==> src/rtl/ahb_pkg.sv <==
// ---------------------------------------------------------------------------
// ahb_pkg
// Shared AHB-Lite definitions for the slave-side interconnect:
//   - HTRANS encodings and HRESP values
//   - default-slave FSM state type
//   - default memory map (ROM, SRAM, AHB-to-APB bridge) bases and masks
//   - htrans_is_active(): NONSEQ/SEQ are real transfers, IDLE/BUSY are not
// ---------------------------------------------------------------------------
package ahb_pkg;

  localparam logic [1:0] HTRANS_IDLE   = 2'b00;
  localparam logic [1:0] HTRANS_BUSY   = 2'b01;
  localparam logic [1:0] HTRANS_NONSEQ = 2'b10;
  localparam logic [1:0] HTRANS_SEQ    = 2'b11;

  localparam logic HRESP_OKAY  = 1'b0;
  localparam logic HRESP_ERROR = 1'b1;

  localparam logic [31:0] ROM_BASE  = 32'h0000_0000;
  localparam logic [31:0] ROM_MASK  = 32'hFFFF_F000;
  localparam logic [31:0] SRAM_BASE = 32'h0010_0000;
  localparam logic [31:0] SRAM_MASK = 32'hFFFF_F000;
  localparam logic [31:0] APB_BASE  = 32'h0020_0000;
  localparam logic [31:0] APB_MASK  = 32'hFFFF_0000;

  typedef enum logic [1:0] {
    DS_IDLE = 2'd0,
    DS_ERR1 = 2'd1,
    DS_ERR2 = 2'd2
  } ds_state_e;

  function automatic logic htrans_is_active(input logic [1:0] htrans);
    logic active;
    case (htrans)
      HTRANS_NONSEQ, HTRANS_SEQ: active = 1'b1;
      HTRANS_IDLE, HTRANS_BUSY:  active = 1'b0;
      default:                   active = 1'b0;
    endcase
    return active;
  endfunction

endpackage

==> src/rtl/ahb_slave_mux_if.sv <==
// ---------------------------------------------------------------------------
// ahb_slave_mux_if
// Bus bundle around the slave-side interconnect.
//   Upstream (shared master bus): HADDR, HTRANS in; HRDATA, HREADY, HRESP out.
//   Downstream (external slaves): HSEL_S out; HRDATA_S, HREADYOUT_S, HRESP_S in.
// modport slave  : the interconnect itself.
// modport master : everything around it (masters plus the external slaves).
// ---------------------------------------------------------------------------
interface ahb_slave_mux_if #(
  parameter int NUM_SLAVES = 3
);

  logic [31:0]              HADDR;
  logic [1:0]               HTRANS;
  logic [NUM_SLAVES-1:0]    HSEL_S;
  logic [NUM_SLAVES*32-1:0] HRDATA_S;
  logic [NUM_SLAVES-1:0]    HREADYOUT_S;
  logic [NUM_SLAVES-1:0]    HRESP_S;
  logic [31:0]              HRDATA;
  logic                     HREADY;
  logic                     HRESP;

  modport slave (
    input  HADDR, HTRANS, HRDATA_S, HREADYOUT_S, HRESP_S,
    output HSEL_S, HRDATA, HREADY, HRESP
  );

  modport master (
    output HADDR, HTRANS, HRDATA_S, HREADYOUT_S, HRESP_S,
    input  HSEL_S, HRDATA, HREADY, HRESP
  );

endinterface

==> src/rtl/ahb_default_slave.sv <==
// ---------------------------------------------------------------------------
// ahb_default_slave
// Built-in responder for accesses that hit no mapped region. Answers an
// active unmapped transfer with the two-cycle AHB ERROR response and records
// the offending address plus a saturating error count.
// Ports:
//   HCLK, HRESET     clock, synchronous active-high reset
//   HREADY           bus-level ready (address phase is sampled only when high)
//   unmapped_active  current address phase is NONSEQ/SEQ and matches no slave
//   HADDR            current address
//   HREADYOUT, HRESP response while the default slave owns the data phase
//   err_count        saturating decode-error count
//   err_addr         address of the most recent decode error
// ---------------------------------------------------------------------------
module ahb_default_slave
  import ahb_pkg::*;
(
  input  logic        HCLK,
  input  logic        HRESET,
  input  logic        HREADY,
  input  logic        unmapped_active,
  input  logic [31:0] HADDR,
  output logic        HREADYOUT,
  output logic        HRESP,
  output logic [7:0]  err_count,
  output logic [31:0] err_addr
);

  ds_state_e   state_q, state_d;
  logic [7:0]  err_count_q, err_count_d;
  logic [31:0] err_addr_q, err_addr_d;

  // ERR2 behaves like IDLE for sampling: a new unmapped transfer accepted on
  // the ERR2 edge starts the next ERROR pair straight away with no gap.
  // Capture happens exactly on ERR1 entry, which is the accepting edge.
  always_comb begin
    state_d     = state_q;
    err_count_d = err_count_q;
    err_addr_d  = err_addr_q;
    case (state_q)
      DS_IDLE, DS_ERR2: begin
        if (HREADY && unmapped_active) begin
          state_d = DS_ERR1;
        end else begin
          state_d = DS_IDLE;
        end
      end
      DS_ERR1: state_d = DS_ERR2;
      default: state_d = DS_IDLE;
    endcase
    if (state_d == DS_ERR1) begin
      err_addr_d = HADDR;
      if (err_count_q != 8'hFF) begin
        err_count_d = err_count_q + 8'd1;
      end
    end
  end

  always_ff @(posedge HCLK) begin
    if (HRESET) begin
      state_q     <= DS_IDLE;
      err_count_q <= 8'd0;
      err_addr_q  <= 32'd0;
    end else begin
      state_q     <= state_d;
      err_count_q <= err_count_d;
      err_addr_q  <= err_addr_d;
    end
  end

  assign HREADYOUT = (state_q != DS_ERR1);
  assign HRESP     = (state_q == DS_IDLE) ? HRESP_OKAY : HRESP_ERROR;
  assign err_count = err_count_q;
  assign err_addr  = err_addr_q;

endmodule

==> src/rtl/ahb_slave_mux.sv <==
// ---------------------------------------------------------------------------
// ahb_slave_mux
// AHB-Lite slave-side interconnect: decodes the shared address phase into
// per-slave HSEL, remembers which slave owns the data phase, and steers that
// slave's HRDATA/HREADYOUT/HRESP back to the bus. Unmapped accesses go to the
// built-in default slave.
// Ports:
//   HCLK, HRESET  clock, synchronous active-high reset
//   bus           ahb_slave_mux_if.slave (shared bus + per-slave signals)
//   err_count     saturating decode-error count
//   err_addr      HADDR of the last unmapped active transfer
// Parameters:
//   NUM_SLAVES    external slaves (1..8)
//   BASE_VEC      packed region bases, slice i belongs to slave i
//   MASK_VEC      packed region masks, slice i belongs to slave i
// ---------------------------------------------------------------------------
module ahb_slave_mux
  import ahb_pkg::*;
#(
  parameter int                       NUM_SLAVES = 3,
  parameter logic [NUM_SLAVES*32-1:0] BASE_VEC   = {APB_BASE, SRAM_BASE, ROM_BASE},
  parameter logic [NUM_SLAVES*32-1:0] MASK_VEC   = {APB_MASK, SRAM_MASK, ROM_MASK}
) (
  input  logic             HCLK,
  input  logic             HRESET,
  ahb_slave_mux_if.slave   bus,
  output logic [7:0]       err_count,
  output logic [31:0]      err_addr
);

  logic [NUM_SLAVES-1:0] hsel;
  logic                  hit;
  logic                  unmapped_active;
  logic [NUM_SLAVES:0]   dsel_q, dsel_d;
  logic                  def_ready;
  logic                  def_resp;
  logic [31:0]           hrdata_mux;
  logic                  hready_mux;
  logic                  hresp_mux;

  // Address decode. The first matching region claims the select so that
  // overlapping regions still give a one-hot (or empty) HSEL. HTRANS is left
  // out on purpose; slaves qualify their own select.
  always_comb begin
    hsel = '0;
    hit  = 1'b0;
    for (int i = 0; i < NUM_SLAVES; i++) begin
      if (!hit && ((bus.HADDR & MASK_VEC[i*32 +: 32]) == BASE_VEC[i*32 +: 32])) begin
        hsel[i] = 1'b1;
        hit     = 1'b1;
      end
    end
  end

  assign bus.HSEL_S      = hsel;
  assign unmapped_active = htrans_is_active(bus.HTRANS) && !hit;

  // Data-phase owner. The top bit is the default slave. It only moves when
  // the bus is ready, so a wait-stated data phase keeps its owner.
  always_comb begin
    dsel_d = dsel_q;
    if (bus.HREADY) begin
      dsel_d = {!hit, hsel};
    end
  end

  always_ff @(posedge HCLK) begin
    if (HRESET) begin
      dsel_q <= {1'b1, {NUM_SLAVES{1'b0}}};
    end else begin
      dsel_q <= dsel_d;
    end
  end

  ahb_default_slave u_default_slave (
    .HCLK            (HCLK),
    .HRESET          (HRESET),
    .HREADY          (bus.HREADY),
    .unmapped_active (unmapped_active),
    .HADDR           (bus.HADDR),
    .HREADYOUT       (def_ready),
    .HRESP           (def_resp),
    .err_count       (err_count),
    .err_addr        (err_addr)
  );

  // Response steering from the data-phase owner. The default slave never
  // returns data, so HRDATA reads as zero while it owns the phase.
  always_comb begin
    hrdata_mux = '0;
    hready_mux = 1'b0;
    hresp_mux  = HRESP_OKAY;
    for (int i = 0; i < NUM_SLAVES; i++) begin
      if (dsel_q[i]) begin
        hrdata_mux = bus.HRDATA_S[i*32 +: 32];
        hready_mux = bus.HREADYOUT_S[i];
        hresp_mux  = bus.HRESP_S[i];
      end
    end
    if (dsel_q[NUM_SLAVES]) begin
      hready_mux = def_ready;
      hresp_mux  = def_resp;
    end
  end

  assign bus.HRDATA = hrdata_mux;
  assign bus.HREADY = hready_mux;
  assign bus.HRESP  = hresp_mux;

endmodule
==> src/flat_wrapper.sv <==
// flat-port wrapper written by rule: the top's interface ports become plain ports
module ahb_slave_mux_flat import ahb_pkg::*;
#(
  parameter int                       NUM_SLAVES = 3,
  parameter logic [NUM_SLAVES*32-1:0] BASE_VEC   = {APB_BASE, SRAM_BASE, ROM_BASE},
  parameter logic [NUM_SLAVES*32-1:0] MASK_VEC   = {APB_MASK, SRAM_MASK, ROM_MASK}
)
  (HCLK, HRESET, err_count, err_addr, bus_HADDR, bus_HTRANS, bus_HRDATA_S, bus_HREADYOUT_S, bus_HRESP_S, bus_HSEL_S, bus_HRDATA, bus_HREADY, bus_HRESP);
  ahb_slave_mux_if #(.NUM_SLAVES(NUM_SLAVES)) bus_i ();
  input  logic HCLK;
  input  logic HRESET;
  output logic [7:0] err_count;
  output logic [31:0] err_addr;
  input wire logic [$bits(bus_i.HADDR)-1:0] bus_HADDR;
  input wire logic [$bits(bus_i.HTRANS)-1:0] bus_HTRANS;
  input wire logic [$bits(bus_i.HRDATA_S)-1:0] bus_HRDATA_S;
  input wire logic [$bits(bus_i.HREADYOUT_S)-1:0] bus_HREADYOUT_S;
  input wire logic [$bits(bus_i.HRESP_S)-1:0] bus_HRESP_S;
  output wire logic [$bits(bus_i.HSEL_S)-1:0] bus_HSEL_S;
  output wire logic [$bits(bus_i.HRDATA)-1:0] bus_HRDATA;
  output wire logic [$bits(bus_i.HREADY)-1:0] bus_HREADY;
  output wire logic [$bits(bus_i.HRESP)-1:0] bus_HRESP;
  assign bus_i.HADDR = bus_HADDR;
  assign bus_i.HTRANS = bus_HTRANS;
  assign bus_i.HRDATA_S = bus_HRDATA_S;
  assign bus_i.HREADYOUT_S = bus_HREADYOUT_S;
  assign bus_i.HRESP_S = bus_HRESP_S;
  assign bus_HSEL_S = bus_i.HSEL_S;
  assign bus_HRDATA = bus_i.HRDATA;
  assign bus_HREADY = bus_i.HREADY;
  assign bus_HRESP = bus_i.HRESP;
  ahb_slave_mux #(.NUM_SLAVES(NUM_SLAVES), .BASE_VEC(BASE_VEC), .MASK_VEC(MASK_VEC)) u_core (.HCLK(HCLK), .HRESET(HRESET), .bus(bus_i), .err_count(err_count), .err_addr(err_addr));
endmodule
==> config.mk <==
export PLATFORM = asap7
export DESIGN_NAME = ahb_slave_mux_flat
export DESIGN_NICKNAME = d
export VERILOG_FILES = /design/src/rtl/ahb_pkg.sv /design/src/rtl/ahb_slave_mux_if.sv /design/src/rtl/ahb_default_slave.sv /design/src/rtl/ahb_slave_mux.sv /design/src/flat_wrapper.sv
export SDC_FILE = /design/constraint.sdc
export NUM_CORES = 1
export LEC_CHECK = 0
export BUFFER_PORTS_ARGS = -buffer_cell BUFx2_ASAP7_75t_R
export CORE_MARGIN = 1
export CORE_UTILIZATION = 35
export CORNER = BC
export DETAILED_ROUTE_END_ITERATION = 8
export HOLD_SLACK_MARGIN = 6.0
export MAX_ROUTING_LAYER = M5
export PLACE_DENSITY = 0.68
export SLEW_MARGIN = 20
export SYNTH_ARGS = -nofsm -noshare
export SYNTH_HDL_FRONTEND = slang
export SYNTH_SLANG_ARGS = --single-unit
==> constraint.sdc <==
# times in ps, capacitances in fF
create_clock -name HCLK -period 380 [get_ports HCLK]
set_input_delay 0 -clock HCLK [delete_from_list [all_inputs] [get_ports HCLK]]
set_output_delay 0 -clock HCLK [all_outputs]
set_load 1 [all_outputs]
# ---- After elaboration in Yosys (flattened, before gate mapping)
# Index checks and enable logic that the tools add are counted.
dict set report word_totals {
  output_inout_bits 77
  mem_bits_rw 0
  rom_bits 0
  latch_bits 0
  regBits 46
  n_memories 0
}
dict set report classes {
  order_cmp 0
  div 0
  n_mul 0
  n_reduce_logical 14
  bitwise 0
  eq_ne 10
  muxes 20
  shifts 0
  addsub 1
}
# op n
set op_table {}
lappend op_table {{two-way mux 32 bit} 3}
lappend op_table {{logical NOT 32 bit} 1}
lappend op_table {{equality test 20 x 9 -> 1 bit (second input constant)} 1}
lappend op_table {{equality test 16 x 6 -> 1 bit (second input constant)} 1}
lappend op_table {{two-way mux 1 bit} 15}
lappend op_table {{adder 8 x 1 -> 8 bit (second input constant)} 1}
lappend op_table {{!= test 8 bit (second input constant)} 1}
lappend op_table {{equality test 2 x 1 -> 1 bit (second input constant)} 3}
lappend op_table {{equality test 2 bit (second input constant)} 3}
lappend op_table {{OR reduction 2 bit} 3}
lappend op_table {{logical AND 1 bit} 4}
lappend op_table {{logical NOT 2 bit} 2}
lappend op_table {{one-hot mux 2 bit (2 select lines)} 1}
lappend op_table {{logical NOT 1 bit} 3}
lappend op_table {{!= test 2 x 1 -> 1 bit (second input constant)} 1}
lappend op_table {{one-hot mux 1 bit (2 select lines)} 1}
lappend op_table {{AND reduction 2 bit} 1}

# ---- Depth between registers and ports, before layout
# Gate-level depths: netlist (run 1).
dict set report depth {
  ltp_word 15
  depth_mapped 7
  ltp_nobuf 6
}

# ---- Hierarchy
# From an unflattened synthesis (run 1), not the netlist that was laid out.
dict set report unflattened {
  cells_unflattened 316
  area_unflattened_um2 39.322
}
# module instances area_per_inst_um2 cells_each
set modules_own_cells {}
lappend modules_own_cells {ahb_default_slave 1 25.165 191}
lappend modules_own_cells {ahb_slave_mux 1 14.157 125}

# ---- Least setup slack after synthesis (run 1)
# OpenSTA, ideal clock, no wires.
dict set report synth_timing {
  path_kind {register to register}
  startpoint {register u_core.dsel_q[1]}
  endpoint {register u_core.u_default_slave.err_addr_q[10], in the netlist u_core.u_default_slave.err_addr[10]}
  path_stages_with_launch 7
  t_arrival_ps 203.1
  setup_ps 10.1
  slack_ps 166.8
  path_cell_list {DFFHQNx1 INVx1 AO221x1 NAND3x1 OR3x2 BUFx2 OA211x2}
}
dict set report synth_via {
  elab_chain_len 7
}
# item line_no
set synth_lines {}
lappend synth_lines {{from (decl)} ahb_slave_mux.sv:34} ;# logic [NUM_SLAVES:0] dsel_q, dsel_d;
lappend synth_lines {{from (signal assigned)} ahb_slave_mux.sv:69} ;# dsel_q <= {1'b1, {NUM_SLAVES{1'b0}}};
lappend synth_lines {{from (signal assigned)} ahb_slave_mux.sv:71} ;# dsel_q <= dsel_d;
lappend synth_lines {{two-way mux 1 bit (2 in a row)} ahb_slave_mux.sv:94} ;# if (dsel_q[i]) begin
lappend synth_lines {{two-way mux 1 bit} ahb_slave_mux.sv:100} ;# if (dsel_q[NUM_SLAVES]) begin
lappend synth_lines {{logical AND 1 bit} ahb_default_slave.sv:42} ;# if (HREADY && unmapped_active) begin
lappend synth_lines {{two-way mux 1 bit} ahb_default_slave.sv:42}
lappend synth_lines {{one-hot mux 2 bit (2 select lines)} ahb_default_slave.sv:40} ;# case (state_q)
lappend synth_lines {{equality test 2 x 1 -> 1 bit} ahb_default_slave.sv:51} ;# if (state_d == DS_ERR1) begin
lappend synth_lines {{to (signal assigned)} ahb_default_slave.sv:67} ;# err_addr_q <= err_addr_d;
lappend synth_lines {{to (decl)} ahb_default_slave.sv:31} ;# logic [31:0] err_addr_q, err_addr_d;
# Every way passes these cells.
# A chain may end at the register's enable or synchronous reset.

# ---- Final worst setup path (run 1)
dict set report layout_timing {
  startpoint {register u_core.dsel_q[1]}
  endpoint {register u_core.u_default_slave.err_addr_q[6], in the netlist u_core.u_default_slave.err_addr[6]}
}
# The elaborated chain is that of the path after synthesis.

==> reports/metrics.yaml, run 1 <==
critPathKind: "reg -> reg"
synth_cells: 326
drt-initial-drc-count: 139
cts.hold.buffers_added: 102
cpPeakStageDelay_ps: 61
placed_cell_area_sq_um: 56.1
die_w_um: 12.8
htree_levels: 2
synth_largest_area_cell: "DFFHQNx1"
cts_buffers: 5
clkSinkCount: 46
hold-path-endpoint: "u_core.u_default_slave.state_q[0]"
clk_latency_ps: 43
fin_crit_ps: 290
synthXorXnorAreaFrac_pct: 0
synth_top_area_share_pct: 33.1
final_common_cell: "BUFx2"
p_int_mw: 0.388
synth_area_sq_um: 40.5
slowest_stage: "OR3x2"
hpwl_um: 975
drive_gt1_share_pct: 66.1
syn_area_per_cell_sq_um: 0.124
r2r-start: "u_core.dsel_q[1]"
wl_mm: 1.37
placement.io_buffers: 213
ff_latch_area_sq_um: 13.4
drc: 0
multi_input_area_sq_um: 22.4
fmaxAchievable_ghz: 3.45
track_usage_pct: 12.9
num_vias: 4624
clk_path_buf_depth: 2
status: "finished, final reports clean"
finalHoldViolations: 0
final_cell_mix: "315 x BUFx2, 50 x INVx1, 46 x DFFHQNx1"
synth.area.top_cells: "DFFHQNx1 33%, AO221x1 12%, OA211x2 10%, OA21x2 9.1%, AO21x1 7.8%"
cp_num_buf_inv: 3
cts_setup_buffers: 0
required_ps: 421
grt_pass1_wl_mm: 2.14
combPwrFrac_pct: 42.0
cts_tree: "built"
place.gp.congestion: 0.604
cap_violations: 0
start_util_pct: 36.0
grt_overflow: 0
finalWorstSetupSlack_ps: 90.4
grt_pass1_vias: 4456
slew-limit-headroom_pct: 41.3
p_seq_share_pct: 39.7
clkPwrFrac_pct: 18.3
worstSetupEndpointType: "register"
fin_setup_tns_ps: 0
path_max_fanout: 34
fin_crit_sh_pct: 76.2
startpoint_type: "register"
p_per_area_nw_per_um2: 8450
holdCritStartpoint: "bus_HREADYOUT_S[1]"
synth.distinct_cells: 30
ys_seq_elements: 46
drv_slew: 0
ios: 215
synth_comb_area_leader: "compound AO/OA/AOI/OAI gates"
syn_nets: 464
setup_viol: 0
p_leak_nw: 39.1
hp-class: "in -> reg"
die_h_um: 12.8
stdcell_area_sq_um: 64.3
swShare_pct: 28.6
rsz0062_at_grt: "false"
core-area_sq_um: 113
arrival_ps: 331
yosysSeqAreaShare_pct: 33.1
ys_dominant_reg_cell: "DFFHQNx1"
finalNetCount: 761
fp.dieArea_sq_um: 163
whs_path_depth: 4
path_clk_slew_ps: 20
holdWs_ps: 9.97
grt_max_degree: 45
ff2ff_setup_slack_ps: 90
antennaDiodeCount: 0
p_switching_mw: 0.156
crit_family: "simple AND/OR/NAND/NOR gates"
fillCellCount: 578
cts_root_buf: "BUFx4"
ys_async_sr_fraction_pct: 0
pre_cts_slack_ps: 105
avgViaCountPerCell: 6.60
finalPower_mw: 0.543
reg2reg_depth: 7
worstMarginPinSlew_ps: 188
synth_compound_area_share_pct: 43.2
regToRegEndpoint: "u_core.u_default_slave.err_addr[6]"
synth_adder_area_share_pct: 0
wire_per_inst_um: 1.95
drt-pass1-iter-count: 5
yosys_warnings: 1
final_antenna_net_count: 0
ir_worst_vdd_mv: 2.75
cts_resized: 0
crit_chain: "INVx1, BUFx3, AO221x1, NAND3x1, OR3x2, OA211x2, BUFx2"
row_count: 39
synthSimpleGateAreaFrac_pct: 12.1
clock_skew_ps: 2.71
syn_to_final_growth_pct: 58.7
[power by group through the flow]
stage | registers (mW) | clock network [mW] | logic [mW]
after floorplan | 0.222 | 0 | 0.122
after global placement | 0.223 | 0 | 0.194
after detailed placement | 0.223 | 0 | 0.196
after CTS | 0.216 | 0.0995 | 0.227
after global routing | 0.217 | 0.105 | 0.238
final | 0.216 | 0.0994 | 0.228
[worst register-to-register path: stages, from the launching register on]
cell and delay (ps):
DFFHQNx1 47, INVx1 10, BUFx3 29, AO221x1 44, NAND3x1 28, OR3x2 63
OA211x2 51, BUFx2 15
[cell families after synthesis]
family                 after synthesis
AO/OA/AOI/OAI                      151
flip-flops                          46
AND/OR/NAND/NOR                     50
buffers and inverters               79
[cell usage after synthesis (3+ instances only)]
cell type  count
OR3x1          5
AND2x2         6
DFFHQNx1      46
INVx1         50
OA211x2       36
OR4x1          8
AO31x2         3
NOR2x1         4
BUFx2         22
BUFx6f         5
AND5x1         3
OR5x1          4
OA21x2        36
NAND2x1        4
AO21x1        36
AND3x1         9
AO221x1       34
[through the flow]
step | instances | util, %
finish | 701 | 57.1
CTS | 701 | 57.1
detailed placement | 592 | 49.9
global route | 701 | 57.1
global placement | 592 | 49.9
floorplan | 326 | -
[registers in the layout (all words and copies together), names as in the netlist]
register and cells:
u_core.u_default_slave.err_addr 32, u_core.u_default_slave.state_q 2, u_core.dsel_q 4, u_core.u_default_slave.err_count 8
[worst max path at each step]
stage	start	endpoint	slack, ps	cells past startpoint
3_3_place_gp	u_core.dsel_q[1]	u_core.u_default_slave.err_addr[4]	106	6
5_1_grt	u_core.dsel_q[1]	u_core.u_default_slave.err_addr[5]	82	7
4_1_cts	u_core.dsel_q[1]	u_core.u_default_slave.err_addr[2]	94	7
6_report	u_core.dsel_q[1]	u_core.u_default_slave.err_addr[6]	90	7
2_1_floorplan	u_core.dsel_q[1]	u_core.u_default_slave.err_addr[10]	167	6
3_5_place_dp	u_core.dsel_q[1]	u_core.u_default_slave.err_addr[4]	105	6
[layout make-up]
| class | count | share of cell area, % |
|---|---|---|
| clock inverters | 1 | 0.113 |
| inverters | 51 | 3.49 |
| flip-flops and latches | 46 | 20.9 |
| clock buffers | 6 | 0.975 |
| multi-input cells | 201 | 34.9 |
| well taps | 78 | 3.54 |
| repair buffers | 318 | 36.1 |
[per-layer routing]
metal / part of all wire, % / up-vias / GRT usage, % / wire length (um)
M7: 0 / - / - / 0
M6: 0 / 0 / - / 0
M5: 4.7 / 0 / 3.49 / 64
M4: 14 / 70 / 4.10 / 190
M3: 44 / 383 / 18.6 / 596
M2: 38 / 2358 / 22.4 / 515
M1: - / 1813 / - / -
Note: power is estimated with default switching activity, not from simulation.
==> run 2, diff against run 1 <==
--- a/config.mk
+++ b/config.mk
@@ -12,7 +12,7 @@
 export DETAILED_ROUTE_END_ITERATION = 8
 export HOLD_SLACK_MARGIN = 6.0
 export MAX_ROUTING_LAYER = M5
-export PLACE_DENSITY = 0.68
+export PLACE_DENSITY = 0.71
 export SLEW_MARGIN = 20
 export SYNTH_ARGS = -nofsm -noshare
 export SYNTH_HDL_FRONTEND = slang
==> constraint.sdc (replaced) <==
# times in ps, capacitances in fF
create_clock -name HCLK -period 240 [get_ports HCLK]
set_input_delay 0 -clock HCLK [delete_from_list [all_inputs] [get_ports HCLK]]
set_output_delay 0 -clock HCLK [all_outputs]
set_load 1 [all_outputs]
==> reports/metrics.yaml, run 2 (synthesis gave the netlist of run 1 again) <==
status: "finished, final reports clean"
cts_root_buf: "BUFx4"
combPwrFrac_pct: 40.6  # -1.4 points
p_seq_share_pct: 38.2  # -1.5 points
fp.dieArea_sq_um: 163  # unchanged
clkPwrFrac_pct: 21.2  # +2.9 points
final_cell_mix: "315 x BUFx2, 50 x INVx1, 46 x DFFHQNx1"
clk_latency_ps: 44  # about the same
rsz0062_at_grt: "false"
slew-limit-headroom_pct: 63.0  # +22 points
clkSinkCount: 46  # unchanged
setup_viol: 0  # unchanged
ios: 215  # unchanged
critPathKind: "reg -> out"
placement.io_buffers: 213  # unchanged
final_common_cell: "BUFx2"
fmaxAchievable_ghz: 4.34
hpwl_um: 997  # +2.3%
fin_crit_ps: 230
p_int_mw: 0.645  # +66%
grt_pass1_vias: 4610  # +3.5%
largest_reg_flops: 32  # unchanged
wire_per_inst_um: 1.99  # +2.0%
drv_slew: 0  # unchanged
cts_setup_buffers: 0  # unchanged
worstSetupEndpointType: "primary output"
syn_to_final_growth_pct: 60.5
grt_max_degree: 41  # -8.9%
core-area_sq_um: 113  # unchanged
start_util_pct: 36.0  # unchanged
grt_pass1_wl_mm: 2.20  # +3.0%
fin_crit_sh_pct: 96.0
cts_buffers: 5  # unchanged
die_w_um: 12.8  # unchanged
startpoint_type: "register"
htree_levels: 2  # unchanged
path_clk_slew_ps: 21  # about the same
drt-initial-drc-count: 163  # +17%
antennaDiodeCount: 0  # unchanged
clock_skew_ps: 3.06  # +0.351 ps
p_switching_mw: 0.248  # +60%
drt-pass1-iter-count: 4  # -1
hp-class: "in -> reg"
finalHoldViolations: 0  # unchanged
ir_worst_vdd_mv: 5.56  # +100%
clk_path_buf_depth: 2  # unchanged
place.gp.congestion: 0.593  # -1.8%
final_antenna_net_count: 0  # unchanged
die_h_um: 12.8  # unchanged
row_count: 39  # unchanged
worstMarginPinSlew_ps: 118  # -69.4 ps
drc: 0  # unchanged
finalPower_mw: 0.894  # +65%
fin_setup_tns_ps: 0  # unchanged
cap_violations: 0  # unchanged
p_leak_nw: 40.0  # +2.3%
track_usage_pct: 13.3  # +0.44 points
path_max_fanout: 34  # unchanged
finish.utilization_pct: 57.7  # +0.63 points
required_ps: 240  # -181 ps
cts_tree: "built"
wl_mm: 1.40  # +2.7%
p_per_area_nw_per_um2: 13800  # +63%
avgViaCountPerCell: 6.66  # +1.0%
grt_overflow: 0  # unchanged
drive_gt1_share_pct: 66.4  # +0.27 points
num_vias: 4705  # +1.8%
finalNetCount: 765  # +0.53%
arrival_ps: 230  # -101 ps
swShare_pct: 27.8  # -0.84 points
## run 2: area by class of cell
type                       instances  area (sq um)
clock buffer                       8         0.933
tap                               78          2.27
sequential                        46          13.4
fill                             567          47.6
inverter                          51          2.25
timing repair buffer             322          23.7
multi-input combinational        201          22.4
## run 2: power by group through the flow
stage / sequential (mW) / combinational [mW] / clock, mW
3_5_place_dp: 0.352 / 0.311 / 0
5_1_grt: 0.343 / 0.380 / 0.197
4_1_cts: 0.342 / 0.360 / 0.190
2_1_floorplan: 0.351 / 0.193 / 0
6_report: 0.342 / 0.363 / 0.189
3_3_place_gp: 0.352 / 0.308 / 0
## run 2: worst paths after layout
| path | endpoint | from | cells past startpoint | slack (ps) |
|---|---|---|---|---|
| worst max-delay path | bus_HRDATA[21] | u_core.dsel_q[2] | 6 | 10 |
| worst min-delay path | u_core.u_default_slave.err_addr[8] | bus_HADDR[8] | 5 | 12 |
| worst min register to register | u_core.u_default_slave.state_q[1] | u_core.u_default_slave.state_q[1] | 1 | 37 |
| worst max register to register | u_core.u_default_slave.err_addr[10] | u_core.dsel_q[1] | 6 | 16 |
## run 2: critical path: stages (launching register included)
cell      delay [ps]
DFFHQNx1          46
BUFx5             32
INVx1             14
BUFx4f            25
AO221x1           29
OA21x2            13
BUFx2             14
## run 2: layer usage
layer,vias to the layer above,wire length (um),global-route usage [%]
M7,-,0,-
M6,0,0,-
M5,0,74,3.26
M4,82,242,5.88
M3,446,611,19.4
M2,2355,475,21.9
M1,1822,-,-
## run 2: timing repair
action	in CTS	in global routing
endpoints found under the setup margin	0	31
endpoints found under the hold margin	43	0
hold buffers	101	0
gates resized for setup	0	3
## run 2: stage by stage
stage	worst slack, ps	instance area, sq um	hold slack (ps)	std cells
finish	9.53	65.0	11.9	706
global route	1.21	65.0	10.1	706
CTS	3.85	64.9	10.7	706
detailed placement	22.0	56.6	13.9	597
global placement	23.3	56.6	13.9	597
floorplan	26.8	40.5	-5.20	326
==> run 3, diff against run 2 <==
--- a/config.mk
+++ b/config.mk
@@ -16,4 +16,6 @@
 export SLEW_MARGIN = 20
 export SYNTH_ARGS = -nofsm -noshare
 export SYNTH_HDL_FRONTEND = slang
+export SYNTH_HIERARCHICAL = 1
+export SYNTH_MINIMUM_KEEP_SIZE = 0
 export SYNTH_SLANG_ARGS = --single-unit
==> reports/metrics.yaml, run 3 <==
synth_largest_area_cell: "DFFHQNx1"
worstMarginPinSlew_ps: 58.4  # -59.9 ps
placement.io_buffers: 213  # unchanged
synth_cells: 316  # -3.1%
p_seq_share_pct: 44.2  # +6.0 points
track_usage_pct: 12.2  # -1.2 points
syn_nets: 454  # -2.2%
synth_top_area_share_pct: 34.1  # +0.98 points
grt_max_degree: 36  # -12%
slew-limit-headroom_pct: 81.8  # +19 points
p_per_area_nw_per_um2: 11700  # -15%
fin_cells: 670  # -5.1%
place.gp.congestion: 0.602  # +1.5%
cap_violations: 0  # unchanged
syn_to_final_growth_pct: 59.6
final_antenna_net_count: 0  # unchanged
status: "finished, final reports clean"
r2r-start: "u_core/u_default_slave/state_q[0]"
grt_overflow: 0  # unchanged
die_h_um: 12.6  # -1.2%
drc: 0  # unchanged
die_w_um: 12.6  # -1.2%
holdCritStartpoint: "bus_HADDR[18]"
fmaxAchievable_ghz: 4.37  # +0.67%
final_common_cell: "BUFx2"
p_leak_nw: 41.8  # +4.5%
whs_path_depth: 4  # -1
synth_adder_area_share_pct: 0  # unchanged
regToRegEndpoint: "u_core/u_default_slave/err_count[7]"
drive_gt1_share_pct: 71.0  # +4.6 points
p_int_mw: 0.554  # -14%
grt_pass1_vias: 4067  # -12%
yosys-top-cells-count: "50 x INVx1, 46 x DFFHQNx1, 36 x OA211x2, 35 x OA21x2"
clkPwrFrac_pct: 29.8  # +8.6 points
synthSimpleGateAreaFrac_pct: 17.5  # +5.3 points
synth.distinct_cells: 31  # +3.3%
fin_setup_tns_ps: 0  # unchanged
hpwl_mm: 1.01  # +1.5%
combPwrFrac_pct: 26.0  # -15 points
htree_levels: 2  # unchanged
setup_viol: 0  # unchanged
synthXorXnorAreaFrac_pct: 0  # unchanged
finalNetCount: 731  # -4.4%
syn_area_per_cell_sq_um: 0.124  # +0.19%
avgViaCountPerCell: 6.39  # -4.1%
arrival_ps: 229  # -2 ps
clk_latency_ps: 40  # -4 ps
ios: 215  # unchanged
synth_area_sq_um: 39.3  # -2.9%
ir_worst_vdd_mv: 5.17  # -7.0%
wl_m2_um: 491  # +3.4%
hold-path-endpoint: "u_core/u_default_slave/err_addr[18]"
p_switching_mw: 0.179  # -28%
final_cell_mix: "286 x BUFx2, 50 x INVx1, 46 x DFFHQNx1"
rsz0062_at_grt: "false"
clkSinkCount: 46  # unchanged
hp-class: "in -> reg"
clk_path_buf_depth: 2  # unchanged
drt-pass1-iter-count: 4  # unchanged
fp.dieArea_sq_um: 159  # -2.4%
synth.area.top_cells: "DFFHQNx1 34%, AO221x1 13%, OA211x2 11%, OA21x2 9.1%, OR2x2 7.6%"
ys_async_sr_fraction_pct: 0  # unchanged
start_util_pct: 36.4  # +0.43 points
drv_slew: 0  # unchanged
swShare_pct: 24.4  # -3.4 points
yosysMostFrequentCell: "INVx1"
wire_per_inst_um: 1.96  # -1.2%
wl_m3_um: 566  # -7.4%
fin_crit_sh_pct: 95.4  # -0.64 points
largest_reg_flops: 32  # unchanged
worstSetupEndpointType: "primary output"
num_vias: 4284  # -8.9%
cts_root_buf: "BUFx2"
synth_comb_area_leader: "compound AO/OA/AOI/OAI gates"
ff2ff_setup_slack_ps: 20  # +4 ps
antennaDiodeCount: 0  # unchanged
grt_pass1_wl_mm: 1.99  # -9.7%
wl_mm: 1.32  # -6.3%
finalHoldViolations: 0  # unchanged
finalPower_mw: 0.733  # -18%
drt-initial-drc-count: 106  # -35%
clock_skew_ps: 2.97  # -0.0824 ps
fin_crit_ps: 229  # -1.54 ps
yosys_warnings: 34  # +33
core-area_sq_um: 108  # -4.0%
reg2reg_depth: 9  # +3
critPathKind: "reg -> out"
cts_tree: "built"
route.m4.wl_um: 184  # -24%
yosysSeqAreaShare_pct: 34.1  # +0.98 points
ys_dominant_reg_cell: "DFFHQNx1"
required_ps: 240  # about the same
path_clk_slew_ps: 30  # +9 ps
ys_seq_elements: 46  # unchanged
startpoint_type: "register"
cts_buffers: 5  # unchanged
place_inst: 594  # -0.50%
synth_compound_area_share_pct: 38.1  # -5.1 points
path_max_fanout: 35  # +2.9%
row_count: 38  # -2.6%
[run 3: changes by cell type after synthesis, sizes merged, moves of 3 or more]
cell | previous run | this run
AND3 | 9 | 4
AND5 | 3 | 0
NOR2 | 4 | 11
OR2 | 1 | 34
BUF | 28 | 24
AOI211 | 0 | 5
AO31 | 3 | 0
AO21 | 37 | 5
[run 3: how the worst max path moves through the flow]
stage          slack, ps              from                                  end
2_1_floorplan         15     bus_HADDR[23]  u_core/u_default_slave/err_addr[18]
3_3_place_gp           6     bus_HADDR[23]  u_core/u_default_slave/err_addr[18]
3_5_place_dp           4     bus_HADDR[18]  u_core/u_default_slave/err_count[2]
4_1_cts                2  u_core/dsel_q[1]                            bus_HRESP
5_1_grt              0.7  u_core/dsel_q[1]                            bus_HRESP
6_report              11  u_core/dsel_q[1]                            bus_HRESP
[run 3: critical path, cell delays in order, from the launching register on]
cell and delay (ps):
DFFHQNx1 44, INVx1 13, BUFx4f 28, NOR2x2 22
AO221x1 25, OA211x2 25, AO21x1 16, BUFx2 14
[run 3: cell type report]
| cell class | count | area [sq um] |
|---|---|---|
| inverters | 51 | 2.25 |
| multi-input cells | 195 | 21.9 |
| clock buffers | 8 | 1.15 |
| fillers | 567 | 45.3 |
| well taps | 76 | 2.22 |
| repair buffers | 294 | 21.8 |
| flip-flops and latches | 46 | 13.4 |
[run 3: routing by layer]
metal  up-vias  share of wire [%]  global-route usage, %
M1        1697                  -                      -
M2        2154                 37                   20.5
M3         364                 43                   17.3
M4          69                 14                   4.83
M5           0                5.4                   3.44
M6           0                  0                      -
M7           -                  0                      -
[run 3: cell families (layout without fill, tap and decap cells)]
logic type | count (synthesis) | in the layout
flip-flops | 46 | 46
buffers and inverters | 75 | 353
AND/OR/NAND/NOR | 74 | 74
AO/OA/AOI/OAI | 121 | 121
[run 3: per-stage QoR]
step | worst slack [ps] | area, sq um | hold slack [ps] | util (%)
2_1_floorplan | 15.3 | 39.3 | 5.62 | -
3_3_place_gp | 5.58 | 56.6 | 24.2 | 52.3
3_5_place_dp | 4.07 | 56.6 | 24.9 | 52.3
4_1_cts | 2.38 | 62.3 | 6.09 | 57.7
5_1_grt | 0.671 | 62.8 | 6.26 | 58.1
6_report | 11.1 | 62.8 | 8.21 | 58.1
[run 3: what timing repair did]
action,CTS,global route
setup buffers,0,0
hold buffers,62,6
setup endpoints to repair,28,28
gates resized for setup,1,1
endpoints found under the hold margin,43,6
gates cloned,0,0
[run 3: power groups by stage]
stage / clock network (mW) / registers, mW / logic, mW
2_1_floorplan: 0 / 0.334 / 0.0813
3_3_place_gp: 0 / 0.335 / 0.165
3_5_place_dp: 0 / 0.335 / 0.167
4_1_cts: 0.222 / 0.324 / 0.188
5_1_grt: 0.229 / 0.325 / 0.199
6_report: 0.219 / 0.324 / 0.190
